This run uses the ASAP7 PDK with modified .lib files. The gates' delay, capacitance and power values were changed, so the results differ from those of the original ASAP7. The other PDK files (.lef, .gds, wire RC) are unchanged.

### config.mk
export PLATFORM = asap7
export DESIGN_NAME = qcl_breath_multi
export DESIGN_NICKNAME = d
export VERILOG_FILES = /design/src/rtl/qcl_breath_multi.sv
export SDC_FILE = /design/constraint.sdc
export NUM_CORES = 1
export LEC_CHECK = 0
export ABC_CLOCK_PERIOD_IN_PS = 9060
export CAP_MARGIN = 30
export CORE_MARGIN = 1
export CORE_UTILIZATION = 35
export CORNER = WC
export CTS_BUF_LIST = BUFx4_ASAP7_75t_R BUFx8_ASAP7_75t_R BUFx16f_ASAP7_75t_R
export DETAILED_ROUTE_END_ITERATION = 16
export DONT_BUFFER_PORTS = 1
export HOLD_SLACK_MARGIN = 15.0
export PLACE_DENSITY_LB_ADDON = 0.3
export SYNTH_ARGS = -nofsm -noshare
export SYNTH_HDL_FRONTEND = slang
export SYNTH_SLANG_ARGS = --single-unit
export WC_NLDM_LIB_FILES = /design/modified/asap7sc7p5t_AO_RVT_SS_nldm_211120.lib /design/modified/asap7sc7p5t_INVBUF_RVT_SS_nldm_220122.lib /design/modified/asap7sc7p5t_OA_RVT_SS_nldm_211120.lib /design/modified/asap7sc7p5t_SIMPLE_RVT_SS_nldm_211120.lib /design/modified/asap7sc7p5t_SEQ_RVT_SS_nldm_220123.lib
### constraint.sdc
# times in ps, capacitances in fF
create_clock -name clk_i -period 9060 [get_ports clk_i]
set_clock_uncertainty 15 [all_clocks]
set_input_delay 1359 -clock clk_i [delete_from_list [all_inputs] [get_ports clk_i]]
set_output_delay 1359 -clock clk_i [all_outputs]
set_load 5 [all_outputs]
### src/rtl/qcl_breath_multi.sv
// Multi-channel breath toggler: each channel counts enable events and toggles its
// phase level after a programmable number of events per high/low phase.
module qcl_breath_multi #(
  parameter int                  els_p        = 4,
  parameter int                  width_p      = 24,
  parameter logic [width_p-1:0]  hi_default_p = width_p'(10_000_000),
  parameter logic [width_p-1:0]  lo_default_p = hi_default_p,
  localparam int                 ch_w_lp      = (els_p == 1) ? 1 : $clog2(els_p)
) (
  input  logic                clk_i,
  input  logic                reset_i,
  input  logic [els_p-1:0]    en_i,
  input  logic                cfg_v_i,
  input  logic [ch_w_lp-1:0]  cfg_ch_i,
  input  logic [width_p-1:0]  cfg_hi_i,
  input  logic [width_p-1:0]  cfg_lo_i,
  input  logic                cfg_mode_i,
  output logic [els_p-1:0]    o,
  output logic [els_p-1:0]    level_o,
  output logic [els_p-1:0]    edge_o
);

  for (genvar i = 0; i < els_p; i++) begin : g_ch
    logic [width_p-1:0] count_r;
    logic [width_p-1:0] hi_r, lo_r, hi_s, lo_s;
    logic [width_p-1:0] limit;
    logic               level_r, edge_r, mode_r, mode_s, pend_r;
    logic               wr, boundary;

    // Out-of-range channel numbers never match any index, so those writes drop out.
    assign wr       = cfg_v_i && (cfg_ch_i == ch_w_lp'(i));
    assign limit    = level_r ? hi_r : lo_r;
    assign boundary = en_i[i] && (count_r == limit);

    always_ff @(posedge clk_i or posedge reset_i) begin
      if (reset_i) begin
        count_r <= '0;
        level_r <= 1'b0;
        edge_r  <= 1'b0;
        pend_r  <= 1'b0;
        hi_r    <= hi_default_p;
        lo_r    <= lo_default_p;
        mode_r  <= 1'b0;
        hi_s    <= hi_default_p;
        lo_s    <= lo_default_p;
        mode_s  <= 1'b0;
      end else begin
        edge_r <= boundary;
        if (wr) begin
          hi_s   <= cfg_hi_i;
          lo_s   <= cfg_lo_i;
          mode_s <= cfg_mode_i;
        end
        if (boundary) begin
          count_r <= '0;
          level_r <= ~level_r;
          pend_r  <= 1'b0;
          // A write landing on the boundary itself governs the phase that starts now.
          if (wr) begin
            hi_r   <= cfg_hi_i;
            lo_r   <= cfg_lo_i;
            mode_r <= cfg_mode_i;
          end else if (pend_r) begin
            hi_r   <= hi_s;
            lo_r   <= lo_s;
            mode_r <= mode_s;
          end
        end else begin
          if (en_i[i]) count_r <= count_r + width_p'(1);
          if (wr)      pend_r  <= 1'b1;
        end
      end
    end

    assign level_o[i] = level_r;
    assign edge_o[i]  = edge_r;
    assign o[i]       = mode_r ? (edge_r & level_r) : level_r;
  end

endmodule

### asap7_excerpts/config.mk
# Excerpt of asap7/config.mk
# A value set with ?= is a default, which the design's own settings replace.
export DONT_USE_CELLS          = *x1p*_ASAP7* *xp*_ASAP7*
export DONT_USE_CELLS          += SDF* ICG*
export PLACE_DENSITY ?= 0.60
export MIN_ROUTING_LAYER       ?= M2
export MIN_CLK_ROUTING_LAYER   ?= M4
export MAX_ROUTING_LAYER       ?= M7
### asap7_excerpts/tech.lef
# Excerpt of asap7/lef/asap7_tech_1x_201209.lef
LAYER M2
  TYPE ROUTING ;
  DIRECTION HORIZONTAL ;
  WIDTH 0.018 ;
  PITCH 0.045 0.036 ;
END M2
LAYER M3
  TYPE ROUTING ;
  DIRECTION VERTICAL ;
  PITCH 0.036 ;
  WIDTH 0.018 ;
END M3
LAYER M4
  TYPE ROUTING ;
  DIRECTION HORIZONTAL ;
  PITCH 0.048 ;
  WIDTH 0.024 ;
END M4
LAYER M5
  TYPE ROUTING ;
  DIRECTION VERTICAL ;
  PITCH 0.048 ;
  WIDTH 0.024 ;
END M5
LAYER M6
  TYPE ROUTING ;
  DIRECTION HORIZONTAL ;
  PITCH 0.064 ;
  WIDTH 0.032 ;
END M6
LAYER M7
  TYPE ROUTING ;
  DIRECTION VERTICAL ;
  PITCH 0.064 ;
  WIDTH 0.032 ;
  TYPE ROUTING ;
  DIRECTION VERTICAL ;
END M7
# Excerpt of asap7/lef/asap7sc7p5t_28_R_1x_220121a.lef
SITE asap7sc7p5t
  CLASS CORE ;
  SIZE 0.054 BY 0.270 ;
END asap7sc7p5t
### asap7_excerpts/setRC.tcl
# Excerpt of asap7/setRC.tcl
# Resistance in kohm and capacitance in fF, per um of wire. Final timing uses extracted values instead.
set_layer_rc -layer M2 -resistance 4.62311E-02 -capacitance 1.84542E-01
set_layer_rc -layer M3 -resistance 3.63251E-02 -capacitance 1.53955E-01
set_layer_rc -layer M4 -resistance 2.03083E-02 -capacitance 1.89434E-01
set_layer_rc -layer M5 -resistance 1.93005E-02 -capacitance 1.71593E-01
set_layer_rc -layer M6 -resistance 1.18619E-02 -capacitance 1.76146E-01
set_layer_rc -layer M7 -resistance 1.25311E-02 -capacitance 1.47030E-01
set_wire_rc -signal -resistance 3.23151E-02 -capacitance 1.73323E-01
set_wire_rc -clock -resistance 5.13971E-02 -capacitance 1.44549E-01
### asap7_excerpts/modified/cells.lib
/* Modified .lib (not the original ASAP7 values) */
/* An excerpt, not the whole library; the values are the modified ones that the flow read. It holds,
   for a selection of cell families, the type with the most total area after synthesis of run 1.
   Some cells of the worst setup path after layout of run 1 are included. Some of that path's arcs
   have their delay table, with only the index points near the path's slews and loads. Where several
   tables fit an arc's edges, the slowest sets its delay; tables that set no delay on this path are
   left out. The other tables are samples, cut to their first index points. Units and nominal
   conditions, the same in each file, are given once. Everything else is left out. */
/* /design/modified/asap7sc7p5t_AO_RVT_SS_nldm_211120.lib (modified) */
library (asap7sc7p5t_AO_RVT_SS_nldm_211120) {
  delay_model : table_lookup;
  capacitive_load_unit (1,ff);
  leakage_power_unit : "1pW";
  time_unit : "1ps";
  voltage_unit : "1V";
  nom_voltage : 0.63;
  lu_table_template (delay_template_7x7_x1) {
    variable_1 : input_net_transition;
    variable_2 : total_output_net_capacitance;
  }
  cell (AO21x1_ASAP7_75t_R) {
    area : 0.08748;
    leakage_power () {
      value : 3350.7;
    }
    pin (Y) {
      direction : output;
      function : "(A1 * A2) + (B)";
      timing () {
        related_pin : "A1";
        timing_sense : positive_unate;
        timing_type : combinational;
        cell_rise (delay_template_7x7_x1) {
          index_1 ("5, 10, 20");
          index_2 ("0.72, 1.44");
          values ( \
            "32.6254, 39.5679", \
            "34.295, 41.2416", \
            "37.5241, 44.4253" \
          );
        }
      }
    }
    pin (A1) {
      direction : input;
      capacitance : 0.401315;
    }
    pin (A2) {
      direction : input;
      capacitance : 0.412037;
    }
    pin (B) {
      direction : input;
      capacitance : 0.41273;
    }
  }
}
/* /design/modified/asap7sc7p5t_INVBUF_RVT_SS_nldm_220122.lib (modified) */
library (asap7sc7p5t_INVBUF_RVT_SS_nldm_211120) {
  lu_table_template (delay_template_7x7_x1) {
    variable_1 : input_net_transition;
    variable_2 : total_output_net_capacitance;
  }
  cell (BUFx2_ASAP7_75t_R) {
    area : 0.0729;
    leakage_power () {
      value : 2696.84;
    }
    pin (Y) {
      direction : output;
      function : "A";
    }
    pin (A) {
      direction : input;
      capacitance : 0.35455;
    }
  }
  cell (BUFx6f_ASAP7_75t_R) {
    area : 0.1458;
    pin (Y) {
      direction : output;
      function : "A";
      timing () {
        related_pin : "A";
        timing_sense : positive_unate;
        timing_type : combinational;
        cell_fall (delay_template_7x7_x1) {
          index_1 ("20, 40, 80");
          index_2 ("23.04, 46.08, 92.16");
          values ( \
            "84.6649, 118.38, 184.937", \
            "96.7689, 130.476, 196.78", \
            "116.156, 149.883, 216.161" \
          );
        }
      }
    }
    pin (A) {
      direction : input;
      capacitance : 0.783468;
    }
  }
  cell (INVx1_ASAP7_75t_R) {
    area : 0.04374;
    leakage_power () {
      value : 1025.38;
    }
    pin (Y) {
      direction : output;
      function : "!A";
    }
    pin (A) {
      direction : input;
      capacitance : 0.555615;
    }
  }
  cell (INVx2_ASAP7_75t_R) {
    area : 0.05832;
    pin (Y) {
      direction : output;
      function : "!A";
      timing () {
        related_pin : "A";
        timing_sense : negative_unate;
        timing_type : combinational;
        cell_rise (delay_template_7x7_x1) {
          index_1 ("80, 160");
          index_2 ("11.52, 23.04");
          values ( \
            "89.5182, 136.488", \
            "121.994, 175.891" \
          );
        }
      }
    }
    pin (A) {
      direction : input;
      capacitance : 1.06499;
    }
  }
}
/* /design/modified/asap7sc7p5t_OA_RVT_SS_nldm_211120.lib (modified) */
library (asap7sc7p5t_OA_RVT_SS_nldm_211120) {
  lu_table_template (delay_template_7x7_x1) {
    variable_1 : input_net_transition;
    variable_2 : total_output_net_capacitance;
  }
  power_lut_template (power_template_7x7_x1) {
    variable_1 : input_transition_time;
    variable_2 : total_output_net_capacitance;
  }
  cell (OA21x2_ASAP7_75t_R) {
    area : 0.10206;
    leakage_power () {
      value : 4567.09;
    }
    pin (Y) {
      direction : output;
      function : "(A1 * B) + (A2 * B)";
      timing () {
        related_pin : "B";
        timing_sense : positive_unate;
        timing_type : combinational;
        when : "(A1 * !A2)";
        cell_rise (delay_template_7x7_x1) {
          index_1 ("160, 320");
          index_2 ("1.44, 2.88, 5.76");
          values ( \
            "70.1342, 77.3627, 89.5424", \
            "90.3362, 98.1718, 110.909" \
          );
        }
      }
      internal_power () {
        related_pin : "B";
        when : "(!A1 * A2)";
        rise_power (power_template_7x7_x1) {
          index_1 ("5, 10, 20");
          index_2 ("1.44, 2.88");
          values ( \
            "0.145913, 0.152323", \
            "0.143872, 0.150056", \
            "0.140424, 0.146023" \
          );
        }
      }
    }
    pin (A1) {
      direction : input;
      capacitance : 0.518135;
    }
    pin (A2) {
      direction : input;
      capacitance : 0.548353;
    }
    pin (B) {
      direction : input;
      capacitance : 0.536924;
    }
  }
}
/* /design/modified/asap7sc7p5t_SIMPLE_RVT_SS_nldm_211120.lib (modified) */
library (asap7sc7p5t_SIMPLE_RVT_SS_nldm_211120) {
  lu_table_template (delay_template_7x7_x1) {
    variable_1 : input_net_transition;
    variable_2 : total_output_net_capacitance;
  }
  power_lut_template (power_template_7x7_x1) {
    variable_1 : input_transition_time;
    variable_2 : total_output_net_capacitance;
  }
  cell (AND2x2_ASAP7_75t_R) {
    area : 0.08748;
    leakage_power () {
      value : 4268.49;
    }
    pin (Y) {
      direction : output;
      function : "(A * B)";
      timing () {
        related_pin : "A";
        timing_sense : positive_unate;
        timing_type : combinational;
        cell_rise (delay_template_7x7_x1) {
          index_1 ("5, 10, 20");
          index_2 ("1.44, 2.88");
          values ( \
            "53.2634, 63.9433", \
            "55.9475, 66.6221", \
            "60.8783, 71.5197" \
          );
        }
      }
    }
    pin (A) {
      direction : input;
      capacitance : 0.322197;
    }
    pin (B) {
      direction : input;
      capacitance : 0.353079;
    }
  }
  cell (NAND2x1_ASAP7_75t_R) {
    area : 0.08748;
    leakage_power () {
      value : 1774.63;
    }
    pin (Y) {
      direction : output;
      function : "(!A) + (!B)";
      timing () {
        related_pin : "A";
        timing_sense : negative_unate;
        timing_type : combinational;
        cell_rise (delay_template_7x7_x1) {
          index_1 ("5, 10");
          index_2 ("0.72, 1.44");
          values ( \
            "25.3616, 33.4034", \
            "28.1474, 36.2583" \
          );
        }
      }
      internal_power () {
        related_pin : "B";
        rise_power (power_template_7x7_x1) {
          index_1 ("5, 10, 20");
          index_2 ("0.72, 1.44");
          values ( \
            "0.291088, 0.300193", \
            "0.279133, 0.290533", \
            "0.26985, 0.275999" \
          );
        }
      }
    }
    pin (A) {
      direction : input;
      capacitance : 0.971144;
    }
    pin (B) {
      direction : input;
      capacitance : 0.970666;
    }
  }
  cell (NOR2x1_ASAP7_75t_R) {
    area : 0.08748;
    leakage_power () {
      value : 2150.52;
    }
    pin (Y) {
      direction : output;
      function : "(!A * !B)";
      timing () {
        related_pin : "A";
        timing_sense : negative_unate;
        timing_type : combinational;
        cell_rise (delay_template_7x7_x1) {
          index_1 ("5, 10");
          index_2 ("0.72, 1.44");
          values ( \
            "19.2437, 25.6608", \
            "21.496, 27.9607" \
          );
        }
      }
    }
    pin (A) {
      direction : input;
      capacitance : 0.667546;
    }
    pin (B) {
      direction : input;
      capacitance : 0.678514;
    }
  }
  cell (OR3x1_ASAP7_75t_R) {
    area : 0.08748;
    leakage_power () {
      value : 1273.84;
    }
    pin (Y) {
      direction : output;
      function : "(A) + (B) + (C)";
      timing () {
        related_pin : "A";
        timing_sense : positive_unate;
        timing_type : combinational;
        cell_rise (delay_template_7x7_x1) {
          index_1 ("5, 10, 20");
          index_2 ("0.72, 1.44, 2.88");
          values ( \
            "25.4111, 31.8486, 44.1842", \
            "27.7147, 34.1839, 46.5777", \
            "32.3088, 38.7437, 50.9966" \
          );
        }
      }
    }
    pin (A) {
      direction : input;
      capacitance : 0.400901;
    }
    pin (B) {
      direction : input;
      capacitance : 0.372959;
    }
    pin (C) {
      direction : input;
      capacitance : 0.37334;
    }
  }
  cell (TIEHIx1_ASAP7_75t_R) {
    area : 0.04374;
    leakage_power () {
      value : 1.2978;
    }
    pin (H) {
      direction : output;
      function : "1";
    }
  }
  cell (XOR2x2_ASAP7_75t_R) {
    area : 0.16038;
    leakage_power () {
      value : 4081.5;
    }
    pin (Y) {
      direction : output;
      function : "(A * !B) + (!A * B)";
      timing () {
        related_pin : "A";
        timing_sense : positive_unate;
        timing_type : combinational;
        when : "!B";
        cell_rise (delay_template_7x7_x1) {
          index_1 ("5, 10");
          index_2 ("1.44, 2.88");
          values ( \
            "47.299, 56.0415", \
            "49.3846, 58.1084" \
          );
        }
      }
    }
    pin (A) {
      direction : input;
      capacitance : 0.593078;
    }
    pin (B) {
      direction : input;
      capacitance : 0.630809;
    }
  }
}
/* /design/modified/asap7sc7p5t_SEQ_RVT_SS_nldm_220123.lib (modified) */
library (asap7sc7p5t_SEQ_RVT_SS_nldm_220123) {
  lu_table_template (delay_template_7x7) {
    variable_1 : input_net_transition;
    variable_2 : total_output_net_capacitance;
  }
  power_lut_template (passive_power_template_7x1) {
    variable_1 : input_transition_time;
  }
  cell (DFFASRHQNx1_ASAP7_75t_R) {
    area : 0.37908;
    leakage_power () {
      value : 5285.79;
    }
    pin (QN) {
      direction : output;
      function : "IQN";
      timing () {
        related_pin : "CLK";
        timing_sense : non_unate;
        timing_type : rising_edge;
        cell_fall (delay_template_7x7) {
          index_1 ("10, 20, 40, 80");
          index_2 ("0.72, 1.44");
          values ( \
            "133.949, 149.229", \
            "139.983, 155.224", \
            "151.238, 166.478", \
            "169.194, 184.493" \
          );
        }
      }
    }
    pin (CLK) {
      direction : input;
      capacitance : 0.429642;
      internal_power () {
        when : "(!D * !RESETN * !SETN * !QN)";
        rise_power (passive_power_template_7x1) {
          index_1 ("5, 10");
          values ( \
            "0.265335, 0.26337" \
          );
        }
      }
    }
    pin (D) {
      direction : input;
      capacitance : 0.522533;
    }
    pin (RESETN) {
      direction : input;
      capacitance : 0.696985;
    }
    pin (SETN) {
      direction : input;
      capacitance : 1.01615;
    }
    ff (IQN,IQNN) {
      clear : "!SETN";
      clocked_on : "CLK";
      next_state : "!D";
      preset : "!RESETN";
    }
  }
}
# results with the modified .lib
; Word-level counts from Yosys, hierarchy flattened
; Index checks and enable logic that the tools add are counted.
; Widths: inputs -> output; s select.
[op_classes]
mux = 48
reduce_logical = 25
n_eq_ne = 7
add_sub_neg = 4
n_bitwise = 8
[op_table]
columns = cell, count
row1 = $mux 24, 28
row2 = $add 24x1->24 const B, 4
row3 = $eq 24x24->1, 4
row4 = $reduce_bool 2->1, 12
row5 = $mux 1, 20
row6 = $logic_and 1x1->1, 8
row7 = $reduce_and 2->1, 4
row8 = $and 1x1->1, 4
row9 = $eq 2x2->1 const B, 2
row10 = $not 1->1, 4
row11 = $eq 2x1->1 const B, 1
row12 = $logic_not 2->1, 1
[totals]
elab_cells = 132
reg_bits = 500
output_inout_bits = 12

; Longest topological paths before layout
; Gate-level depths: netlist of run 1.
[logic_depth]
depth_word = 4
depth_mapped = 12

; Worst setup path before layout of run 1
; OpenSTA, ideal clock, no wires.
[synth_path]
kind = input port to flip-flop
start = in en_i[3]
end = reg g_ch[3].count_r[22]
setup_time_ps = 60.6
required_ps = 8984.4
path_buffers = 2
setup_slack_ps = 6963.0
cell_stages = 9
arrival_time_ps = 2021.4
path_cell_list = INVx1 OR4x1 BUFx3 OR5x1 OR4x1 BUFx3 OR5x1 XOR2x2 AND2x2
[synth_via]
elab_chain_cells = 2
elab_cells_between_ends = 3
cone_classes = mux: 1 / reduce/logical: 2
[synth_rtl]
columns = item, line_no
row1 = "start, declared", 12  ; input logic [els_p-1:0] en_i,
row2 = $logic_and 1x1->1, 33  ; assign boundary = en_i[i] && (count_r == limit);
row3 = $mux 24 or $reduce_bool 2->1 (tied branches), --
row4 = "end signal, assigned", 69  ; if (en_i[i]) count_r <= count_r + width_p'(1);
row5 = "end, declared", 24  ; logic [width_p-1:0] count_r;
; Parallel ways exist; a longest one is shown, timed or not.
; A chain may end at the register's enable or synchronous reset.

; Worst setup path after layout of run 1
[layout_path]
start = reg g_ch[3].level_r
end = out o[3]
[layout_via]
elab_chain_cells = 2
[layout_rtl]
columns = item, line_no
row1 = "start, declared", 27  ; logic level_r, edge_r, mode_r, mode_s, pend_r;
row2 = "start signal, assigned", 56  ; level_r <= ~level_r;
row3 = $and 1x1->1, 77  ; assign o[i] = mode_r ? (edge_r & level_r) : level_r;
row4 = $mux 1 (*), 77
row5 = "end, declared", 18  ; output logic [els_p-1:0] o,
; Every way passes the cells marked *; elsewhere a longest branch is shown, timed or not.

; Use of the excerpt's cells after synthesis of run 1
[synth_cells_by_type]
columns = lib_cell, count, total_area_um2
row1 = DFFASRHQNx1, 500, 189.540
row2 = OA21x2, 394, 40.212
row3 = NAND2x1, 267, 23.357
row4 = OR3x1, 200, 17.496
row5 = BUFx2, 183, 13.341
row6 = INVx1, 228, 9.973
row7 = AND2x2, 104, 9.098
row8 = XOR2x2, 53, 8.500
row9 = AO21x1, 72, 6.299
row10 = NOR2x1, 25, 2.187
row11 = BUFx6f, 11, 1.604
row12 = INVx2, 2, 0.117
row13 = TIEHIx1, 1, 0.044
row14 = types not in the excerpt (26), 365, 44.017
row15 = all cells, 2405, 365.783

; Slew, load and delay along the final worst setup path of run 1
; Loads are pin plus wire capacitance. Wire resistance can move a delay away from a plain table lookup.
[layout_launch]
kind = flip-flop to output port
launch_clk_at_ps = 241.8
[layout_path_arcs]
columns = lib_cell, arc, edges, input_wire_delay_ps, in_slew_ps, load_cap_fF, cell_delay_ps
row1 = DFFASRHQNx1, CLK->QN, rise->fall, 0.0, 36.7, 0.89, 152.9
row2 = BUFx6f, A->Y, fall->fall, 0.1, 59.7, 26.84, 104.2
row3 = INVx2, A->Y, fall->rise, 13.9, 111.9, 19.03, 132.1
row4 = OA21x2, B->Y, rise->rise, 7.8, 206.5, 5.14, 92.8
[layout_path_end]
arrival_time_ps = 746.2
required_ps = 7686.0
setup_slack_ps = 6939.8

# results with the modified .lib
==> run metrics, run 1 <==
Max clock buf depth 3; largest net degree at the start of global routing 53; Max rail drop VDD 0.154 mV; first-pass GRT wire length 12,400 µm; ys async rst share 100%; Internal 118 µW; synthesis-stage register bit count 500; Final Slew Violations 0; crit path max fanout 36; RePlAce Congestion 0.555; setup_tns 0 ps; Final period util 23.4%; Port Buffers 0; Combinational Power Share 19.7%; Root Buffer BUFx8; Rows 119; via count 23,224; # diodes 0; Layout area overhead 9.02%; Setup crit end kind primary output; Placed Area 384 µm²; FMAX 0.472 GHz; hold buffer count at CTS 0; area of the die 0.00118 mm²; clock latency on the worst-skew pair 245 ps; Startpoint Class flip-flop; worst r2r path cells 10; # H-tree levels 2; grt ovf 0; Nets 2,816; Final Instance Count excl. Fillers 3,085; post-CTS setup buffer count 0; Slew HR 0.981%; M3 routed WL 4030 µm; Worst EP required 7686 ps; via-per-instance ratio 7.53; worst hold path stage count 1; WL M4 892 µm; LEAKAGE 5.41 µW; vias in the first global route 20,249; Starting Density 35.3%; # setup viols final 0; Synth Cell Area 366 µm²; clk sink count 500; Core Box Area 0.00104 mm²; crit path DAT 746 ps; Die Ht 34.3 µm; sequential share of power 45.0%; M2 WL 3270 µm; fraction of layout cells with a size suffix above 1 27.4%; Post-CTS Resized 0; crit path kind reg2out; antenna viol nets, final 0; dpl hpwl 5600 µm; gr usage total 8.39%; First-pass DRT Iterations 4; RSZ-0062 raised after global routing no; Syn. warnings 1; final instance area 399 µm²; Netlist cell types 39; Top Layer Used M6; Power Density 390 mW/mm²; outcome finished clean; sequential area share after synthesis 51.8%; Chip Width 34.3 µm; average size of a mapped cell 0.152 µm²; Pwr Total 155 µW; placed insts 3,015; WL final 8410 µm; Tightest Pin Transition 317 ps; min Tclk post-route 2120 ps; Hold Path Class reg2reg; TritonCTS clock tree built; Post-synth top flop DFFASRHQNx1; clock-pin slew on the worst setup and hold paths 37 ps; sw frac 20.9%; I/O Pins 70; Clock Power Share 35.3%; switching pwr 32.5 µW; synthesized instance count 2,405; Num CTS Buffers 39; Final Hold Vio Count 0; Avg WL per Cell 2.73 µm; drt drc 0; Detailed Route Iter0 Violations 557; max cap viols 0
-- power groups by stage --
stage	clock network, µW	logic, µW	registers (µW)
finish	54.8	30.6	70.0
detailed placement	0	30.4	71.4
global route	57.2	31.8	70.4
CTS	55.3	30.5	70.0
global placement	0	30.1	71.3
floorplan	0	31.9	72.5
-- registers in the layout, indices dropped and copies added, names as in the netlist --
register	cells
g_ch.count_r	96
g_ch.hi_s	96
g_ch.level_r	4
g_ch.edge_r	4
g_ch.pend_r	4
g_ch.lo_r	96
g_ch.mode_r	4
g_ch.hi_r	96
g_ch.lo_s	96
g_ch.mode_s	4
-- synth_stat cells, types with 9 or more instances --
library cell / number / area (µm²)
NAND2x1: 267 / 23.4
BUFx3: 30 / 2.62
XNOR2x2: 39 / 6.25
XOR2x2: 53 / 8.50
AND4x1: 32 / 3.27
NOR2x1: 25 / 2.19
OR3x1: 200 / 17.5
AOI21x1: 32 / 3.73
OR2x2: 20 / 1.75
AO21x1: 72 / 6.30
DFFASRHQNx1: 500 / 190
OAI21x1: 24 / 2.80
AO22x1: 10 / 1.31
BUFx4f: 9 / 1.05
AO31x2: 22 / 5.13
OAI22x1: 11 / 1.60
OA21x2: 394 / 40.2
AND3x1: 62 / 5.42
BUFx6f: 11 / 1.60
OR4x1: 36 / 3.67
OR5x1: 17 / 1.98
AND2x2: 104 / 9.10
INVx1: 228 / 9.97
BUFx2: 183 / 13.3
-- cell families (layout without fill, tap and decap cells) --
group	after synthesis	in the layout	synth area share, %
AOI/OAI and AO/OA	578	578	17.2
DFF	500	500	51.8
and+or+nand+nor	767	767	18.8
xor gates and xnor gates	93	93	4.08
other	1	500	0.0120
buffers and inverters	466	349	8.01
-- worst max-delay path, stage by stage (launching register included) --
cell	delay (ps)
DFFASRHQNx1	153
BUFx6f	104
INVx2	132
OA21x2	93
-- metrics by stage --
step	setup slack [ps]	util (%)	hold slack (ps)
2_1_floorplan	2720	-	111
3_3_place_gp	6903	37.0	117
3_5_place_dp	6899	37.0	118
4_1_cts	6930	38.4	118
5_1_grt	6894	38.4	120
6_report	6940	38.4	117
-- cells in the final DEF (no fill, tap or decap), types with 11 or more instances in the layout --
master	netlist	final
AO31x2	22	22
NAND2x1	267	267
NOR2x1	25	25
XNOR2x2	39	39
AND3x1	62	62
AND4x1	32	32
AO21x1	72	72
OR4x1	36	36
DFFASRHQNx1	500	500
BUFx16f	0	36
INVx1	228	226
AOI21x1	32	32
XOR2x2	53	53
BUFx6f	11	48
INVx2	2	21
OR3x1	200	200
OR2x2	20	20
AND2x2	104	104
TIEHIx1	1	500
OA21x2	394	394
OR5x1	17	17
OAI21x1	24	24
OAI22x1	11	11
-- final timing paths --
kind	startpoint	end	slack (ps)
max in group asynchronous	reset_i	g_ch[3].hi_s[20]$_DFFE_PP1P_	7238
max reg2reg	g_ch[0].level_r$_DFFE_PP0P_	g_ch[0].level_r$_DFFE_PP0P_	7767
min in group asynchronous	reset_i	g_ch[1].count_r[1]$_DFFE_PP0P_	1074
min	g_ch[2].lo_r[10]$_DFFE_PP1P_	g_ch[2].lo_r[10]$_DFFE_PP1P_	117
min reg2reg	g_ch[2].lo_r[10]$_DFFE_PP1P_	g_ch[2].lo_r[10]$_DFFE_PP1P_	117
max	g_ch[3].level_r$_DFFE_PP0P_	o[3]	6940
-- metal layers --
layer,vias up,GRT usage (%)
M1,8071,-
M2,13617,20.4
M3,1406,16.5
M4,128,2.58
M5,2,1.66
M6,0,0
M7,-,0
-- layout make-up --
class	instances	area [µm²]
fill	4816	639
sequential	500	190
multi-input combinational	1438	147
tie	500	21.9
clock buffer	51	13.4
inverter	231	10.2
tap	298	8.69
timing repair buffer	48	7.00
clock inverter	19	1.12
(Power assumes the default switching activity.)
==> run 2: changes to the inputs <==
--- a/config.mk
+++ b/config.mk
@@ -5,7 +5,7 @@
 export SDC_FILE = /design/constraint.sdc
 export NUM_CORES = 1
 export LEC_CHECK = 0
-export ABC_CLOCK_PERIOD_IN_PS = 9060
+export ABC_CLOCK_PERIOD_IN_PS = 2000
 export CAP_MARGIN = 30
 export CORE_MARGIN = 1
 export CORE_UTILIZATION = 35
==> constraint.sdc (replaced) <==
# times in ps, capacitances in fF
create_clock -name clk_i -period 2000 [get_ports clk_i]
set_clock_uncertainty 15 [all_clocks]
set_input_delay 300 -clock clk_i [delete_from_list [all_inputs] [get_ports clk_i]]
set_output_delay 300 -clock clk_i [all_outputs]
set_load 5 [all_outputs]
# results with the modified .lib
==> run metrics, run 2 (synthesized netlist as in run 1, its figures left out) <==
Startpoint Class flip-flop; Final period util 61.3%; crit path kind reg2reg; # H-tree levels 2; fraction of layout cells with a size suffix above 1 27.4%; Num CTS Buffers 39; M2 usage 20.6%; RePlAce Congestion 0.571; LEAKAGE 5.41 µW; Final Slew Violations 0; Chip Width 34.3 µm; drt drc 0; most frequent cells in the layout DFFASRHQNx1, TIEHIx1, OA21x2; dpl hpwl 5690 µm; worst r2r path cells 9; max cap viols 0; CP max-delay cell BUFx6f; WL final 8380 µm; M3 usage 16.6%; Power Density 1720 mW/mm²; Avg WL per Cell 2.72 µm; clk sink count 500; antenna viol nets, final 0; # diodes 0; FMAX 0.815 GHz; Cell Chain, Critical Path BUFx6f -> INVx2 -> AO21x1 -> XOR2x2 -> OR5x1 -> OR4x1 -> NOR2x1 -> BUFx6f -> OA21x2; first-pass GRT wire length 12,400 µm; busiest grt layer M2; Final Hold Vio Count 0; Die Ht 34.3 µm; worst hold path stage count 1; Hold Path Class in2reg; Slew HR 25.2%; Max rail drop VDD 0.802 mV; RSZ-0062 raised after global routing no; min Tclk post-route 1227 ps; crit path DAT 1402 ps; R2R setup slack 773 ps; Nets 2,816; clock latency on the worst-skew pair 244 ps; Setup crit end kind flip-flop; hold_sp cfg_hi_i[7]; setup_tns 0 ps; Placed Area 384 µm²; Root Buffer BUFx8; # setup viols final 0; Detailed Route Iter0 Violations 497; First-pass DRT Iterations 4; vias in the first global route 20,070; Reg2Reg Launch Point g_ch[0].level_r$_DFFE_PP0P_; Tightest Pin Transition 239 ps; Rows 119; R2R Path End g_ch[0].hi_r[23]$_DFFE_PP1P_; outcome finished clean; M4 Use GR 2.17%; Post-CTS Resized 0; Top cell by count, worst path BUFx6f; grt ovf 0; via count 22,973; I/O Pins 70; Core Box Area 0.00104 mm²; via-per-instance ratio 7.45; Max clock buf depth 3; area of the die 0.00118 mm²; Layout area overhead 9.06%; final instance area 399 µm²; gr usage total 8.36%; largest net degree at the start of global routing 52; clock-pin slew on the worst setup and hold paths 41 ps; TritonCTS clock tree built; crit path max fanout 38; Starting Density 35.3%; Port Buffers 0; Worst path max stage delay 156 ps; Worst EP required 2176 ps; Hold Path Sink g_ch[3].hi_s[7]$_DFFE_PP1P_
## run 2: cell types whose count changed in the layout (fill, tap and decap cells not counted), sizes merged
cell and delta:
INV +1, BUF -1
## run 2: report_power, final
group / switching (µW) / internal (µW) / leakage (µW) / total, µW
Clock: 82.1 / 166 / 0.435 / 248
Sequential: 23.2 / 287 / 1.68 / 312
Combinational: 43.6 / 79.7 / 3.30 / 127
Total: 149 / 532 / 5.41 / 686
## run 2: layout make-up
class / count / area (µm²)
clock buffer: 50 / 13.3
clock inverter: 20 / 1.33
fill: 4769 / 639
inverter: 231 / 10.3
multi-input combinational: 1438 / 147
sequential: 500 / 190
tap: 298 / 8.69
tie: 500 / 21.9
timing repair buffer: 48 / 6.93
## run 2: how the worst max path moves through the flow
stage	from	end	depth (start not counted)
2_1_floorplan	reset_i	g_ch[0].hi_r[10]$_DFFE_PP1P_	1
3_5_place_dp	g_ch[0].level_r$_DFFE_PP0P_	g_ch[0].hi_r[23]$_DFFE_PP1P_	9
4_1_cts	g_ch[0].level_r$_DFFE_PP0P_	g_ch[0].hi_r[23]$_DFFE_PP1P_	9
6_report	g_ch[0].level_r$_DFFE_PP0P_	g_ch[0].hi_r[23]$_DFFE_PP1P_	9
3_3_place_gp	g_ch[0].level_r$_DFFE_PP0P_	g_ch[0].lo_r[2]$_DFFE_PP0P_	9
5_1_grt	g_ch[0].level_r$_DFFE_PP0P_	g_ch[0].hi_r[23]$_DFFE_PP1P_	9
## run 2: worst max-delay path, delay by kind of cell, from the launching register on
family / cells / cell delay [ps]
flip-flops: 1 / 151
XOR/XNOR: 1 / 62
AND/OR/NAND/NOR: 3 / 400
AO/OA/AOI/OAI: 2 / 142
buffers and inverters: 3 / 373
## run 2: timing repair
action	in CTS	in global routing
endpoints found under the hold margin	12	0
hold buffers	1	0
setup buffers	0	0
## run 2: stage by stage
stage	instances	utilization [%]	hold slack [ps]	setup WS, ps	power (µW)
2_1_floorplan	2904	-	111	20.6	447
3_3_place_gp	3014	37.0	120	812	442
3_5_place_dp	3014	37.0	119	800	444
4_1_cts	3085	38.4	24.1	787	688
5_1_grt	3085	38.4	15.2	737	704
6_report	3085	38.4	35.0	773	686
## run 2: per-layer routing
layer	part of all wire [%]	routed length, µm
M7	0	0
M6	0.048	4
M5	2.7	224
M4	9.4	787
M3	49	4120
M2	39	3240
